$ cat src/rtl/apb_protocol_pkg.sv
// ---------------------------------------------------------------------------
// apb_protocol_pkg
// Shared types and constants for the APB subsystem:
//   - master FSM state encoding (IDLE / SETUP / ACCESS)
//   - UART receiver state encoding (IDLE / DATA / STOP)
//   - slave select codes and bus/address widths
//   - psel_valid(): true when Psel addresses an existing slave
// ---------------------------------------------------------------------------
package apb_protocol_pkg;

  localparam int DATA_W = 32;
  localparam int ADDR_W = 5;

  localparam logic [1:0] PSEL_MEM  = 2'b01;
  localparam logic [1:0] PSEL_UART = 2'b10;

  typedef enum logic [1:0] {
    APB_IDLE   = 2'b00,
    APB_SETUP  = 2'b01,
    APB_ACCESS = 2'b10
  } apb_state_e;

  typedef enum logic [1:0] {
    RX_IDLE = 2'b00,
    RX_DATA = 2'b01,
    RX_STOP = 2'b10
  } uart_rx_state_e;

  // Only the two one-hot select codes reach a slave; 00 and 11 select nothing.
  function automatic logic psel_valid(input logic [1:0] psel);
    return (psel == PSEL_MEM) || (psel == PSEL_UART);
  endfunction

endpackage

$ cat src/rtl/apb_uart_slave.sv
// ---------------------------------------------------------------------------
// apb_uart_slave
// UART slave of the APB subsystem. One bit per clock, no oversampling.
//   clk      in   bus clock
//   rst      in   synchronous active-high reset (aborts frames, empties FIFOs)
//   wr_en    in   one-cycle strobe: push wr_byte into the TX FIFO
//   wr_byte  in   byte to transmit
//   rd_en    in   one-cycle strobe: pop the RX FIFO
//   rx       in   serial input, idle high
//   rd_byte  out  head of the RX FIFO, or 0 when the FIFO is empty
//   tx       out  serial output, idle high (start 0, 8 data LSB first, stop 1)
// ---------------------------------------------------------------------------
module apb_uart_slave
  import apb_protocol_pkg::*;
#(
  parameter int RX_FIFO_DEPTH = 8,
  parameter int TX_FIFO_DEPTH = 16
) (
  input  logic       clk,
  input  logic       rst,
  input  logic       wr_en,
  input  logic [7:0] wr_byte,
  input  logic       rd_en,
  input  logic       rx,
  output logic [7:0] rd_byte,
  output logic       tx
);

  localparam int RX_AW = $clog2(RX_FIFO_DEPTH);
  localparam int TX_AW = $clog2(TX_FIFO_DEPTH);

  localparam logic [RX_AW:0]   RX_FULL    = (RX_AW + 1)'(RX_FIFO_DEPTH);
  localparam logic [RX_AW:0]   RX_EMPTY   = (RX_AW + 1)'(0);
  localparam logic [RX_AW:0]   RX_CNT_ONE = (RX_AW + 1)'(1);
  localparam logic [RX_AW-1:0] RX_PTR_ONE = RX_AW'(1);
  localparam logic [TX_AW:0]   TX_FULL    = (TX_AW + 1)'(TX_FIFO_DEPTH);
  localparam logic [TX_AW:0]   TX_EMPTY   = (TX_AW + 1)'(0);
  localparam logic [TX_AW:0]   TX_CNT_ONE = (TX_AW + 1)'(1);
  localparam logic [TX_AW-1:0] TX_PTR_ONE = TX_AW'(1);

  // ---------------- RX deserializer ----------------
  uart_rx_state_e rx_state_q, rx_state_d;
  logic [2:0]     rx_bit_q, rx_bit_d;
  logic [7:0]     rx_shift_q, rx_shift_d;
  logic           rx_push_s;

  // Frame tracking: start bit opens DATA, eight shifts, then stop-bit check.
  always_comb begin
    rx_state_d = rx_state_q;
    rx_bit_d   = rx_bit_q;
    rx_shift_d = rx_shift_q;
    rx_push_s  = 1'b0;
    case (rx_state_q)
      RX_IDLE: begin
        if (!rx) begin
          rx_state_d = RX_DATA;
          rx_bit_d   = 3'd0;
        end else begin
          rx_state_d = RX_IDLE;
        end
      end
      RX_DATA: begin
        // LSB arrives first, so shifting in from the top leaves bit 0 at [0].
        rx_shift_d = {rx, rx_shift_q[7:1]};
        rx_bit_d   = rx_bit_q + 3'd1;
        if (rx_bit_q == 3'd7) begin
          rx_state_d = RX_STOP;
        end else begin
          rx_state_d = RX_DATA;
        end
      end
      RX_STOP: begin
        // A low stop bit is a framing error: the byte is silently dropped.
        if (rx) begin
          rx_push_s = 1'b1;
        end else begin
          rx_push_s = 1'b0;
        end
        rx_state_d = RX_IDLE;
      end
      default: begin
        rx_state_d = RX_IDLE;
      end
    endcase
  end

  // Receiver state registers.
  always_ff @(posedge clk) begin
    if (rst) begin
      rx_state_q <= RX_IDLE;
      rx_bit_q   <= 3'd0;
      rx_shift_q <= 8'h00;
    end else begin
      rx_state_q <= rx_state_d;
      rx_bit_q   <= rx_bit_d;
      rx_shift_q <= rx_shift_d;
    end
  end

  // ---------------- RX FIFO ----------------
  logic [7:0]       rx_mem_q [RX_FIFO_DEPTH];
  logic [7:0]       rx_mem_d [RX_FIFO_DEPTH];
  logic [RX_AW-1:0] rx_wptr_q, rx_wptr_d, rx_rptr_q, rx_rptr_d;
  logic [RX_AW:0]   rx_cnt_q, rx_cnt_d;
  logic             rx_pop_s, rx_push_ok_s;

  // An empty FIFO cannot be popped, even if a byte lands on the same edge;
  // a full FIFO accepts a push only when a pop frees a slot on that edge.
  assign rx_pop_s     = rd_en && (rx_cnt_q != RX_EMPTY);
  assign rx_push_ok_s = rx_push_s && ((rx_cnt_q != RX_FULL) || rx_pop_s);
  assign rd_byte      = (rx_cnt_q != RX_EMPTY) ? rx_mem_q[rx_rptr_q] : 8'h00;

  // RX FIFO pointer/count/storage update.
  always_comb begin
    rx_mem_d  = rx_mem_q;
    rx_wptr_d = rx_wptr_q;
    rx_rptr_d = rx_rptr_q;
    if (rx_push_ok_s) begin
      rx_mem_d[rx_wptr_q] = rx_shift_q;
      rx_wptr_d           = rx_wptr_q + RX_PTR_ONE;
    end else begin
      rx_wptr_d = rx_wptr_q;
    end
    if (rx_pop_s) begin
      rx_rptr_d = rx_rptr_q + RX_PTR_ONE;
    end else begin
      rx_rptr_d = rx_rptr_q;
    end
    case ({rx_push_ok_s, rx_pop_s})
      2'b10:   rx_cnt_d = rx_cnt_q + RX_CNT_ONE;
      2'b01:   rx_cnt_d = rx_cnt_q - RX_CNT_ONE;
      default: rx_cnt_d = rx_cnt_q;
    endcase
  end

  // RX FIFO registers.
  always_ff @(posedge clk) begin
    if (rst) begin
      rx_mem_q  <= '{default: 8'h00};
      rx_wptr_q <= RX_AW'(0);
      rx_rptr_q <= RX_AW'(0);
      rx_cnt_q  <= RX_EMPTY;
    end else begin
      rx_mem_q  <= rx_mem_d;
      rx_wptr_q <= rx_wptr_d;
      rx_rptr_q <= rx_rptr_d;
      rx_cnt_q  <= rx_cnt_d;
    end
  end

  // ---------------- TX FIFO ----------------
  logic [7:0]       tx_mem_q [TX_FIFO_DEPTH];
  logic [7:0]       tx_mem_d [TX_FIFO_DEPTH];
  logic [TX_AW-1:0] tx_wptr_q, tx_wptr_d, tx_rptr_q, tx_rptr_d;
  logic [TX_AW:0]   tx_cnt_q, tx_cnt_d;
  logic             tx_pop_s, tx_push_ok_s;

  // TX serializer registers (declared here because the pop depends on them).
  logic       tx_busy_q, tx_busy_d;
  logic [3:0] tx_bit_q, tx_bit_d;
  logic [9:0] tx_frame_q, tx_frame_d;

  // The serializer takes the next byte when idle or while its stop bit is on
  // the line, giving back-to-back frames with no idle gap.
  assign tx_pop_s     = (tx_cnt_q != TX_EMPTY) && (!tx_busy_q || (tx_bit_q == 4'd9));
  assign tx_push_ok_s = wr_en && ((tx_cnt_q != TX_FULL) || tx_pop_s);

  // TX FIFO pointer/count/storage update.
  always_comb begin
    tx_mem_d  = tx_mem_q;
    tx_wptr_d = tx_wptr_q;
    tx_rptr_d = tx_rptr_q;
    if (tx_push_ok_s) begin
      tx_mem_d[tx_wptr_q] = wr_byte;
      tx_wptr_d           = tx_wptr_q + TX_PTR_ONE;
    end else begin
      tx_wptr_d = tx_wptr_q;
    end
    if (tx_pop_s) begin
      tx_rptr_d = tx_rptr_q + TX_PTR_ONE;
    end else begin
      tx_rptr_d = tx_rptr_q;
    end
    case ({tx_push_ok_s, tx_pop_s})
      2'b10:   tx_cnt_d = tx_cnt_q + TX_CNT_ONE;
      2'b01:   tx_cnt_d = tx_cnt_q - TX_CNT_ONE;
      default: tx_cnt_d = tx_cnt_q;
    endcase
  end

  // TX FIFO registers.
  always_ff @(posedge clk) begin
    if (rst) begin
      tx_mem_q  <= '{default: 8'h00};
      tx_wptr_q <= TX_AW'(0);
      tx_rptr_q <= TX_AW'(0);
      tx_cnt_q  <= TX_EMPTY;
    end else begin
      tx_mem_q  <= tx_mem_d;
      tx_wptr_q <= tx_wptr_d;
      tx_rptr_q <= tx_rptr_d;
      tx_cnt_q  <= tx_cnt_d;
    end
  end

  // ---------------- TX serializer ----------------
  // The line is bit 0 of a 10-bit frame register that shifts in ones, so the
  // register is all ones (line high) once a frame has fully gone out.
  always_comb begin
    tx_busy_d  = tx_busy_q;
    tx_bit_d   = tx_bit_q;
    tx_frame_d = tx_frame_q;
    if (tx_pop_s) begin
      tx_frame_d = {1'b1, tx_mem_q[tx_rptr_q], 1'b0};
      tx_bit_d   = 4'd0;
      tx_busy_d  = 1'b1;
    end else if (tx_busy_q) begin
      if (tx_bit_q == 4'd9) begin
        tx_busy_d  = 1'b0;
        tx_bit_d   = 4'd0;
        tx_frame_d = 10'h3FF;
      end else begin
        tx_frame_d = {1'b1, tx_frame_q[9:1]};
        tx_bit_d   = tx_bit_q + 4'd1;
      end
    end else begin
      tx_frame_d = 10'h3FF;
    end
  end

  // Serializer registers; the line itself comes straight from a flop.
  always_ff @(posedge clk) begin
    if (rst) begin
      tx_busy_q  <= 1'b0;
      tx_bit_q   <= 4'd0;
      tx_frame_q <= 10'h3FF;
    end else begin
      tx_busy_q  <= tx_busy_d;
      tx_bit_q   <= tx_bit_d;
      tx_frame_q <= tx_frame_d;
    end
  end

  assign tx = tx_frame_q[0];

endmodule

$ cat src/rtl/apb_protocol.sv
// ---------------------------------------------------------------------------
// apb_protocol
// APB subsystem top: master FSM driven by external strobes, a 32-word
// register memory (Psel=01) and a UART slave (Psel=10).
//   pclk               in   bus clock, rising edge
//   Reset              in   synchronous active-high reset
//   penable            in   moves SETUP to ACCESS
//   pwrite             in   1 = write, 0 = read
//   transfer           in   transaction request
//   write_paddr        in   memory write address
//   apb_read_paddr     in   memory read address
//   write_data         in   write data (UART uses [7:0])
//   Psel               in   slave select: 01 memory, 10 UART, else none
//   rx                 in   UART serial input, idle high
//   apb_read_data_out  out  registered read data, holds between reads
// ---------------------------------------------------------------------------
module apb_protocol
  import apb_protocol_pkg::*;
#(
  parameter int MEM_DEPTH     = 32,
  parameter int RX_FIFO_DEPTH = 8,
  parameter int TX_FIFO_DEPTH = 16
) (
  input  logic              pclk,
  input  logic              Reset,
  input  logic              penable,
  input  logic              pwrite,
  input  logic              transfer,
  input  logic [ADDR_W-1:0] write_paddr,
  input  logic [ADDR_W-1:0] apb_read_paddr,
  input  logic [DATA_W-1:0] write_data,
  input  logic [1:0]        Psel,
  output logic [DATA_W-1:0] apb_read_data_out,
  input  logic              rx
);

  apb_state_e state_q, state_d;

  // Master FSM next state. An abort in SETUP wins over penable.
  always_comb begin
    state_d = state_q;
    case (state_q)
      APB_IDLE: begin
        if (transfer && psel_valid(Psel)) begin
          state_d = APB_SETUP;
        end else begin
          state_d = APB_IDLE;
        end
      end
      APB_SETUP: begin
        if (!transfer || !psel_valid(Psel)) begin
          state_d = APB_IDLE;
        end else if (penable) begin
          state_d = APB_ACCESS;
        end else begin
          state_d = APB_SETUP;
        end
      end
      APB_ACCESS: begin
        if (transfer) begin
          state_d = APB_SETUP;
        end else begin
          state_d = APB_IDLE;
        end
      end
      default: begin
        state_d = APB_IDLE;
      end
    endcase
  end

  // Master state register.
  always_ff @(posedge pclk) begin
    if (Reset) begin
      state_q <= APB_IDLE;
    end else begin
      state_q <= state_d;
    end
  end

  // The single operation of a transfer happens on the edge leaving ACCESS,
  // using Psel/pwrite/addresses/data as seen on that edge.
  logic access_s, mem_wr_s, mem_rd_s, uart_wr_s, uart_rd_s;
  assign access_s  = (state_q == APB_ACCESS);
  assign mem_wr_s  = access_s && (Psel == PSEL_MEM)  &&  pwrite;
  assign mem_rd_s  = access_s && (Psel == PSEL_MEM)  && !pwrite;
  assign uart_wr_s = access_s && (Psel == PSEL_UART) &&  pwrite;
  assign uart_rd_s = access_s && (Psel == PSEL_UART) && !pwrite;

  // ---------------- Memory slave ----------------
  logic [DATA_W-1:0] mem_q [MEM_DEPTH];
  logic [DATA_W-1:0] mem_d [MEM_DEPTH];

  // Memory write path.
  always_comb begin
    mem_d = mem_q;
    if (mem_wr_s) begin
      mem_d[write_paddr] = write_data;
    end else begin
      mem_d = mem_q;
    end
  end

  // Memory storage.
  always_ff @(posedge pclk) begin
    if (Reset) begin
      mem_q <= '{default: 32'h0000_0000};
    end else begin
      mem_q <= mem_d;
    end
  end

  // ---------------- UART slave ----------------
  logic [7:0] uart_rd_byte;
  logic       uart_tx;

  apb_uart_slave #(
    .RX_FIFO_DEPTH (RX_FIFO_DEPTH),
    .TX_FIFO_DEPTH (TX_FIFO_DEPTH)
  ) u_uart (
    .clk     (pclk),
    .rst     (Reset),
    .wr_en   (uart_wr_s),
    .wr_byte (write_data[7:0]),
    .rd_en   (uart_rd_s),
    .rx      (rx),
    .rd_byte (uart_rd_byte),
    .tx      (uart_tx)
  );

  // ---------------- Read data register ----------------
  logic [DATA_W-1:0] rdata_q, rdata_d;

  // Read data mux; holds its value on writes and on invalid selects.
  always_comb begin
    rdata_d = rdata_q;
    if (mem_rd_s) begin
      rdata_d = mem_q[apb_read_paddr];
    end else if (uart_rd_s) begin
      rdata_d = {24'h00_0000, uart_rd_byte};
    end else begin
      rdata_d = rdata_q;
    end
  end

  // Read data register.
  always_ff @(posedge pclk) begin
    if (Reset) begin
      rdata_q <= 32'h0000_0000;
    end else begin
      rdata_q <= rdata_d;
    end
  end

  assign apb_read_data_out = rdata_q;

endmodule

$ cat config.mk
export PLATFORM = ihp-sg13g2
export DESIGN_NAME = apb_protocol
export DESIGN_NICKNAME = d
export VERILOG_FILES = /design/src/rtl/apb_protocol_pkg.sv /design/src/rtl/apb_uart_slave.sv /design/src/rtl/apb_protocol.sv
export SDC_FILE = /design/constraint.sdc
export NUM_CORES = 2
export LEC_CHECK = 0
export BUFFER_PORTS_ARGS = -buffer_cell sg13g2_buf_2
export CORE_ASPECT_RATIO = 1.5
export CORE_UTILIZATION = 30
export DETAILED_ROUTE_END_ITERATION = 16
export GPL_TIMING_DRIVEN = 0
export PLACE_DENSITY = 0.55
export SLEW_MARGIN = 20
export SYNTH_ARGS = -nofsm -noshare
export SYNTH_HDL_FRONTEND = slang
export SYNTH_SLANG_ARGS = --single-unit
$ cat constraint.sdc
create_clock -name pclk -period 1.3 [get_ports pclk]
set_input_delay 0.195 -clock pclk [delete_from_list [all_inputs] [get_ports pclk]]
set_output_delay 0.195 -clock pclk [all_outputs]
set_load 0.005 [all_outputs]
==> impl_metrics.toml <==
[cells_and_area]
stdcell_area_um2 = 142000
seq_area_um2 = 56100
multi_input_area_um2 = 46100
fillers = 22200
drive_gt1_share_pct = 22.9
nets = 8079
final_cells = 8046
area_growth_pct = 28.9

[global_routing]
gr-total-overflow = 0
antenna_found_initial = 19
first_global_vias = 50200
grt_max_degree = 9
grt_pass1_wl_mm = 539
track_usage_pct = 12.7
grtUsagemetal2_pct = 30.6
grt-busiest-layer = "Metal2"
metal4_usage_pct = 4.42
metal3_usage_pct = 17.2

[sta]
period_share_pct = 136
final.min_clock_period_ns = 1.77
fin_skew_ns = 0.0163
rsz0062_at_grt = "true"
drv_fanout = 0
setup_violations = 1131
clock.fmax_ghz = 0.566
setup_slack_ns = -0.467
relSlewSlack_pct = 77.8
hold_viol = 0
worstMarginPinSlew_ns = 0.558
finalMaxSlewViolations = 0

[power_and_ir_drop]
ir_drop_uv = 31200
p_clk_share_pct = 39.9
seqPwrFrac_pct = 54.7
p_leak_nw = 14900
powerDensity_nw_per_um2 = 616
p_switching_w = 0.0154
intPower_w = 0.0718
combPwrFrac_pct = 5.4
switching_share_pct = 17.7

[synth]
synth_seq_cells = 1145
synth_area_leaders = "dfrbpq_1 (51%), nand2_1 (12%), mux4_1 (9.7%)"
yosysTopAreaCell = "dfrbpq_1"
synth_top_flop_cell = "dfrbpq_1"
ys.warnings.count = 1
yosysUniqueCellTypes = 39
yosysSeqAreaShare_pct = 51.0
synth_area_um2 = 110000
synth_area_per_cell_um2 = 18.3
syn_inst = 6022
synth_top_area_share_pct = 51.0

[routing]
wl_metal4_mm = 60.1
vias = 54800
wl_per_cell_um = 51.9
metal2_length_mm = 198
drtPass1Iterations = 5
drt_wl_total_mm = 418
vias_per_cell = 6.81
drt_first_iter_violations = 5812
drc = 0
antenna_left = 0
dr_wl_metal3_mm = 157

[die]
rows = 195
die_w_um = 529
start_util_pct = 30.2
taps = 0
die_height_um = 776
num_io_pins = 82
core-area_um2 = 364000
die_area_um2 = 411000

[critical_path]
cp.required_ns = 1.57
crit_arrival_ns = 2.04
end_kind = "flip-flop"
reg2regPathDepth = 14
worstPathCellList = "buf_2, buf_2, buf_4, buf_1, buf_2, buf_1, buf_1, nor2_1"
crit_fanout = 8
path_buf_inv = 7
ff2ff_setup_slack_ns = -0.45
cp_slowest_cell = "buf_2"
crit_family = "buffers and inverters"
cpPeakStageDelay_ns = 0.31
r2r-start = "state_q[0]"
crit_type = "input port to flip-flop"
start_kind = "input port"
reg2reg_to = "mem_q[360]"

[clock_tree]
cts_sinks = 1145
clk_latency_ns = 0.40
clk_pin_slew_worst_paths_ns = 0.03
cts_buffer_depth = 4
htree_num_levels = 5
cts_made_buffers = 185
cts_tree = "built"
cts_root_buf = "buf_16"

[placed_design]
place_inst = 7723
dp_hpwl_mm = 342
gp_congestion = 0.559
placed_area_um2 = 122000
io_buffer_count = 41

[worst_hold_path]
holdPathStages = 3
min_path_type = "input port to flip-flop"
min_from = "write_data[24]"
min_to = "mem_q[984]"

[run]
cap_viol_max_count = 0

[run_status]
violations = "negative setup slack"
status = "finished with violations"
==> power by group through the flow <==
stage / Clock (W) / Combinational [W] / Sequential, W
2_1_floorplan: 0 / 0.00223 / 0.0481
3_3_place_gp: 0 / 0.00384 / 0.0481
3_5_place_dp: 0 / 0.00441 / 0.0481
4_1_cts: 0.0345 / 0.00461 / 0.0477
5_1_grt: 0.0358 / 0.00497 / 0.0477
6_report: 0.0348 / 0.00475 / 0.0477
==> metrics by stage <==
step / total power (W) / utilization, % / hold slack (ns) / worst slack, ns / TNS [ns]
after floorplan: 0.0504 / - / 0.260 / -0.0475 / -0.745
after global placement: 0.0520 / 32.6 / 0.275 / -1.23 / -482.38
after detailed placement: 0.0525 / 33.6 / 0.283 / -2.78 / -799.45
after CTS: 0.0868 / 37.5 / 0.0332 / -0.440 / -326.58
after global routing: 0.0885 / 38.9 / 0.0126 / -0.528 / -434.54
final: 0.0873 / 38.9 / 0.150 / -0.467 / -350.86
==> worst max-delay path by stage <==
| stage | start | end | depth (start not counted) |
|---|---|---|---|
| 2_1_floorplan | state_q[0] | u_uart.rx_mem_q[29] | 11 |
| 3_3_place_gp | apb_read_paddr[3] | apb_read_data_out[2] | 7 |
| 3_5_place_dp | apb_read_paddr[1] | apb_read_data_out[0] | 13 |
| 4_1_cts | state_q[0] | mem_q[35] | 12 |
| 5_1_grt | state_q[0] | mem_q[360] | 14 |
| 6_report | Reset | u_uart.rx_rptr_q[1] | 8 |
==> registers in the layout (all words and copies together) (netlist names) <==
name	count
state_q	2
u_uart.rx_shift_q	8
apb_read_data_out	32
u_uart.rx_wptr_q	3
mem_q	1024
u_uart.rx_cnt_q	4
u_uart.rx_rptr_q	3
u_uart.rx_bit_q	3
u_uart.rx_mem_q	64
u_uart.rx_state_q	2
==> metal layers <==
layer	up-vias	part of all wire (%)
Metal1	24300	-
Metal2	27000	47
Metal3	3315	38
Metal4	147	14
Metal5	-	0.68
==> synth_stat cells (all sizes together) (6+ instances only) <==
master  count
nor4       23
nand2    2220
a221oi     18
nand4      13
nand2b     59
inv        26
and2       54
o21ai      48
dfrbpq   1145
mux2       31
mux4      279
a21oi    1141
nand3      14
xnor2       6
nor2b      73
a21o        8
a22oi      39
nor2       79
nor3       37
buf       695
==> area by class of cell <==
type	count	share of cell area (%)
clock inverter	1	0.00384
antenna	1	0.00384
timing repair buffer	689	7.65
sequential	1145	39.6
inverter	26	0.102
clock buffer	202	6.47
multi-input combinational	4155	32.5
buffer	682	7.79
tie	1145	5.86
==> cells by family (layout without fill, tap and decap cells) <==
group	after synthesis	count (layout)	synth area share [%]
simple gates	2583	2583	18.9
buf+inv	721	1600	9.01
mux	310	310	10.2
flops	1145	1145	51.0
compound gates	1254	1254	10.8
xor+xnor	8	8	0.106
other cells	1	1146	0.00660
==> timing repair <==
action | in CTS | in global routing
setup buffers | 59 | 69
pin swaps | 77 | 104
hold buffers | 5 | 0
resized for setup | 740 | 643
endpoints found under the setup margin | 1130 | 1131
hold endpoints to repair | 3 | 0
==> worst register-to-register path: stages (launching register included) <==
cell	delay, ns
dfrbpq_2	0.18
nand2b_2	0.11
buf_8	0.08
or3_1	0.17
buf_8	0.10
buf_8	0.08
nor2b_2	0.15
buf_8	0.14
buf_8	0.08
nand2_2	0.06
buf_8	0.12
buf_4	0.09
buf_4	0.10
nand2_1	0.06
a21oi_1	0.08
==> layout by cell type, fill, tap and decap left out, drive strengths merged, types with 54 or more instances in the layout <==
cell    instances
nor2b          73
buf          1568
mux4          279
dfrbpq       1145
nand2        2220
nor2           79
tiehi        1145
nand2b         59
a21oi        1141
and2           54
(Power assumes the default switching activity.)
